==> config.mk <==
export PLATFORM = ihp-sg13g2
export DESIGN_NAME = i4201_clkgen
export DESIGN_NICKNAME = d
export VERILOG_FILES = /design/src/rtl/mcs4_pkg.sv /design/src/rtl/mcs4_sync2.sv /design/src/rtl/i4201_clkgen.sv
export SDC_FILE = /design/constraint.sdc
export NUM_CORES = 1
export LEC_CHECK = 0
export BUFFER_PORTS_ARGS = -buffer_cell sg13g2_buf_4
export CAP_MARGIN = 20
export CORE_MARGIN = 22
export CORE_UTILIZATION = 35
export DETAILED_ROUTE_END_ITERATION = 10
export PLACE_DENSITY_LB_ADDON = 0.08
export SETUP_SLACK_MARGIN = 0.2
export SYNTH_ARGS = -nofsm -noshare
export SYNTH_HDL_FRONTEND = slang
export SYNTH_HIERARCHICAL = 1
export SYNTH_SLANG_ARGS = --single-unit
==> constraint.sdc <==
create_clock -name sysclk -period 1.26 [get_ports sysclk]
set_clock_uncertainty 0.15 [all_clocks]
set_input_delay 0 -clock sysclk [delete_from_list [all_inputs] [get_ports sysclk]]
set_output_delay 0 -clock sysclk [all_outputs]
set_load 0.02 [all_outputs]
==> src/rtl/mcs4_pkg.sv <==
// Shared MCS-4 clock generator types and default phase timing.
package mcs4_pkg;

  typedef enum logic [2:0] {
    HALT,
    PH1,
    G12,
    PH2,
    G21
  } phase_t;

  localparam int DEF_CLK1_WIDTH  = 19;
  localparam int DEF_GAP12       = 5;
  localparam int DEF_CLK2_WIDTH  = 19;
  localparam int DEF_GAP21       = 25;
  localparam int DEF_POC_PERIODS = 64;

endpackage

==> src/rtl/mcs4_sync2.sv <==
// Two-flop synchronizer with a parameterized reset value.
module mcs4_sync2 #(
  parameter logic RST_VAL = 1'b1
) (
  input  logic clk,
  input  logic rst,
  input  logic d,
  output logic q
);

  logic meta;

  always_ff @(posedge clk or posedge rst) begin
    if (rst) begin
      meta <= RST_VAL;
      q    <= RST_VAL;
    end else begin
      meta <= d;
      q    <= meta;
    end
  end

endmodule

==> src/rtl/i4201_clkgen.sv <==
// MCS-4 two-phase clock and power-on-clear generator.
// Define I4201_STEP_EN to enable run/step control and the HALT state.
module i4201_clkgen
  import mcs4_pkg::*;
#(
  parameter int CLK1_WIDTH  = DEF_CLK1_WIDTH,
  parameter int GAP12       = DEF_GAP12,
  parameter int CLK2_WIDTH  = DEF_CLK2_WIDTH,
  parameter int GAP21       = DEF_GAP21,
  parameter int POC_PERIODS = DEF_POC_PERIODS
) (
  input  logic sysclk,
  input  logic reset,
  input  logic ext_reset_pad,
  input  logic run,
  input  logic step,
  output logic clk1_pad,
  output logic clk2_pad,
  output logic poc_pad,
  output logic period_start
);

  localparam int M1   = (CLK1_WIDTH > GAP12) ? CLK1_WIDTH : GAP12;
  localparam int M2   = (CLK2_WIDTH > GAP21) ? CLK2_WIDTH : GAP21;
  localparam int MAXW = (M1 > M2) ? M1 : M2;
  localparam int CW   = $clog2(MAXW + 1);
  localparam int PW   = $clog2(POC_PERIODS + 1) + 1;

  if (CLK1_WIDTH == 0 || GAP12 == 0 ||
      CLK2_WIDTH == 0 || GAP21 == 0) begin : g_bad_width
    $error("i4201_clkgen: phase widths must be nonzero");
  end

  logic          ext_sync;
  phase_t        state;
  phase_t        nstate;
  logic [CW-1:0] cnt;
  logic [CW-1:0] ncnt;
  logic          last;
  logic          g21_exit;
  logic          go;
  logic [PW-1:0] poc_cnt;
  logic [PW-1:0] poc_n;
  logic          full;

  mcs4_sync2 #(
    .RST_VAL(1'b1)
  ) u_sync (
    .clk(sysclk),
    .rst(reset),
    .d  (ext_reset_pad),
    .q  (ext_sync)
  );

  assign last     = (cnt == CW'(1));
  assign g21_exit = (state == G21) && last;

`ifdef I4201_STEP_EN
  logic step_q;
  logic pend;
  logic step_edge;

  assign step_edge = step & ~step_q;
  assign go        = run | pend | step_edge;

  // One pending step at most; an edge on the exit cycle is used directly.
  always_ff @(posedge sysclk or posedge reset) begin
    if (reset) begin
      step_q <= 1'b0;
      pend   <= 1'b0;
    end else begin
      step_q <= step;
      if (pend)
        pend <= ~g21_exit;
      else
        pend <= step_edge && (state != HALT) && !g21_exit;
    end
  end
`else
  logic unused_ctl;
  assign unused_ctl = run ^ step;
  assign go         = 1'b1;
`endif

  always_comb begin
    nstate = state;
    ncnt   = cnt - CW'(1);
    unique case (state)
      HALT: begin
        ncnt = cnt;
        if (go) begin
          nstate = PH1;
          ncnt   = CW'(CLK1_WIDTH);
        end
      end
      PH1: if (last) begin
        nstate = G12;
        ncnt   = CW'(GAP12);
      end
      G12: if (last) begin
        nstate = PH2;
        ncnt   = CW'(CLK2_WIDTH);
      end
      PH2: if (last) begin
        nstate = G21;
        ncnt   = CW'(GAP21);
      end
      G21: if (last) begin
        nstate = go ? PH1 : HALT;
        ncnt   = go ? CW'(CLK1_WIDTH) : '0;
      end
      default: begin
        nstate = G21;
        ncnt   = CW'(GAP21);
      end
    endcase
  end

  always_ff @(posedge sysclk or posedge reset) begin
    if (reset) begin
      state        <= G21;
      cnt          <= CW'(GAP21);
      clk1_pad     <= 1'b0;
      clk2_pad     <= 1'b0;
      period_start <= 1'b0;
    end else begin
      state        <= nstate;
      cnt          <= ncnt;
      clk1_pad     <= (nstate == PH1);
      clk2_pad     <= (nstate == PH2);
      period_start <= (nstate == PH1) && (state != PH1);
    end
  end

  // Only periods that began after ext reset released count toward POC.
  always_comb begin
    poc_n = poc_cnt;
    if (ext_sync)
      poc_n = PW'(POC_PERIODS);
    else if (g21_exit && full && poc_cnt != '0)
      poc_n = poc_cnt - PW'(1);
  end

  always_ff @(posedge sysclk or posedge reset) begin
    if (reset) begin
      poc_cnt <= PW'(POC_PERIODS);
      poc_pad <= 1'b1;
      full    <= 1'b0;
    end else begin
      poc_cnt <= poc_n;
      poc_pad <= ext_sync | (poc_n != '0);
      full    <= ~ext_sync & (full | period_start);
    end
  end

endmodule
==> out/qor.txt <==
Router iterations before antenna repair = 4
Status = finished clean
Min cycle time layout = 1.23 ns
CTS tree = done
WL final = 3500 um
Mapped Cells = 128
Net Sw Frac = 13.0%
Peak Freq = 0.815 GHz
First-pass GRT wire length = 5570 um
Metal3 wire length = 1580 um
Post-Syn Nets = 133
Switching power total = 166 uW
Crit path max fanout = 6
Layout Utilization = 44.7%
Count of endpoints failing setup in the final report = 0
Worst vdd ir = 6.09 mV
Critical path's largest stage delay = 0.20 ns
Commonest cells after routing, fill and taps aside = buf_1, dfrbpq_1, buf_4, o21ai_1
Post-DP HPWL = 2500 um
Inserted Diodes = 0
Max stage delay cell, worst path = dfrbpq_2
Worst endpoint data arrival time = 1.15 ns
Nets = 176
Worst R2R Setup Slack = 0.03 ns
Pins over their fanout limit = 0
Leakage = 0.216 uW
Seq cells post-synth = 23
Share of cells above drive strength 1 = 25.9%
Residual DRC = 0
Tap Count = 0
Final count of pins violating max slew = 0
Routed wire length on Metal4 = 46 um
Part of the Yosys area used for sequential elements = 52.8%
Ys Warns = 4
Post-DR vias/cell = 5.64
Fillers = 363
# IOs = 9
H-tree depth = 2
Area of the multi-input gates = 947 um2
Initial antenna violation count = 0
CP cell instances = nor3_2, nand3b_1, buf_4, nor4_2, buf_2, nand3_1, a21oi_1
Seq. cell area = 1130 um2
Core ar. = 5880 um2
Grt total ovfl = 0
CP Capture Type = register
Final hold vios = 0
ANT nets after route = 0
Critical path startpoint category = register
Mapped Area = 2140 um2
Most common cell after layout, fill and taps aside = buf_1
# port buffers = 6
Buf/Inv on CP = 2
Avg Cell Area, Syn = 16.7 um2
Die height = 122 um
Num Clock Sinks = 23
Hold WC Path Type = register to register
Cell variety after synth = 27
RSZ-0062 raised after global routing = true
Reg clk slew, reported paths = 0.05 ns
Initial Util = 36.3%
Int Power = 1120 uW
Die Wd = 122 um
Register share of total power = 74.8%
Max Cap Viol = 0
Clock buffer count from CTS = 5
DP Area = 2330 um2
Routed Metal2 length = 1870 um
Final Cycle Share = 97.4%
Crit-path leading delay family = simple AND/OR/NAND/NOR gates
GPL Wtd Cong = 0.453
CTS max path bufs = 2
DR iter-0 viols = 49
CP Class = register to register
CP required = 1.18 ns
Die area = 14900 um2
Global Route Usage Sum = 3.54%
Number of global-route vias before repair = 976
Slew at the pin closest to its max-slew limit = 0.240 ns
Root Driver = buf_4
Clock power frac = 23.5%
Comb pwr share = 1.7%
Largest net degree at the start of global routing = 9
Fin area = 2630 um2
Via count = 958
Clock latency on the worst-skew pair = 0.19 ns
Row count = 20
Drt wl/cell = 20.6 um
PwrDens = 488 nW/um2
Worst hold slack = 0.0504 ns
Max-slew headroom = 90.4%
Area Growth Syn to Fin = 23.0%
-- routing by layer --
metal   part of all wire, %  GRT usage [%]
Metal4                  1.3              0
Metal3                   45           5.67
Metal5                    0              0
Metal2                   54           8.92
-- kinds of logic after synthesis --
logic type      Yosys count  synth area share [%]
compound gates           20                  8.75
xor+xnor                  7                  4.76
buf+inv                  17                  6.54
flops                    23                  52.8
simple gates             61                  27.2
-- synthesized netlist by cell type, drive strengths merged --
| master | count | area [um2] |
|---|---|---|
| xnor2 | 6 | 87.1 |
| or4 | 2 | 29.0 |
| and3 | 2 | 25.4 |
| nand2b | 3 | 27.2 |
| nand3b | 3 | 38.1 |
| o21ai | 10 | 90.7 |
| or2 | 3 | 29.0 |
| nor2b | 5 | 45.4 |
| a22oi | 1 | 10.8 |
| a21o | 1 | 12.7 |
| nor2 | 15 | 109 |
| nor3 | 8 | 79.8 |
| and4 | 1 | 14.5 |
| nand3 | 7 | 63.5 |
| nor4 | 5 | 65.3 |
| nand2 | 5 | 36.3 |
| and2 | 2 | 18.1 |
| a21oi | 8 | 72.6 |
| inv | 12 | 70.8 |
| buf | 5 | 68.9 |
| dfrbpq | 23 | 1130 |
| xor2 | 1 | 14.5 |
-- power groups by stage --
stage                     clock network [uW]  logic (uW)  registers, uW
after floorplan                            0        9.87            970
after global placement                     0        18.4            970
after detailed placement                   0        18.7            970
after CTS                                313        22.8            958
after global routing                     341        24.7            957
final                                    301        22.1            959
-- what timing repair did --
action                     in CTS  in global routing
hold endpoints to repair        3                  0
resized for setup              14                 10
hold buffers                    2                  0
pin swaps                       4                  9
setup buffers                   5                  6
setup endpoints to repair      17                 20
-- registers in the layout (all words and copies together), names as in the netlist --
register and count:
u_sync/meta 1, u_sync/q 1, cnt 5, state 3, clk1_pad 1, period_start 1, full 1, poc_cnt 8
poc_pad 1, clk2_pad 1
-- layout make-up --
| class | instances | area share, % |
|---|---|---|
| flip-flops and latches | 23 | 43.0 |
| multi-input cells | 88 | 36.0 |
| repair buffers | 41 | 15.2 |
| clock buffers | 5 | 2.76 |
| inverters | 12 | 2.76 |
| clock inverters | 1 | 0.207 |
-- path summary, 6_finish.rpt --
| kind | startpoint | endpoint | depth (start not counted) |
|---|---|---|---|
| worst max-delay path | state[2] | poc_cnt[6] | 7 |
| worst min-delay path | u_sync/meta | u_sync/q | 0 |
| worst max register to register | state[2] | poc_cnt[6] | 7 |
| worst min register to register | u_sync/meta | u_sync/q | 0 |
| max in group asynchronous | reset | period_start | 4 |
| min in group asynchronous | reset | u_sync/q | 3 |
-- metrics by stage --
| step | cells | power [uW] | TNS, ns | setup slack, ns |
|---|---|---|---|---|
| 6_report | 170 | 1280 | 0 | 0.0327 |
| 2_1_floorplan | 128 | 980 | -0.0372 | -0.0228 |
| 5_1_grt | 170 | 1320 | -0.219 | -0.0520 |
| 4_1_cts | 164 | 1290 | 0 | 0.0219 |
| 3_3_place_gp | 151 | 989 | 0 | 0.0332 |
| 3_5_place_dp | 151 | 989 | 0 | 0.0175 |
No activity file was read; power rests on OpenSTA's default activity.
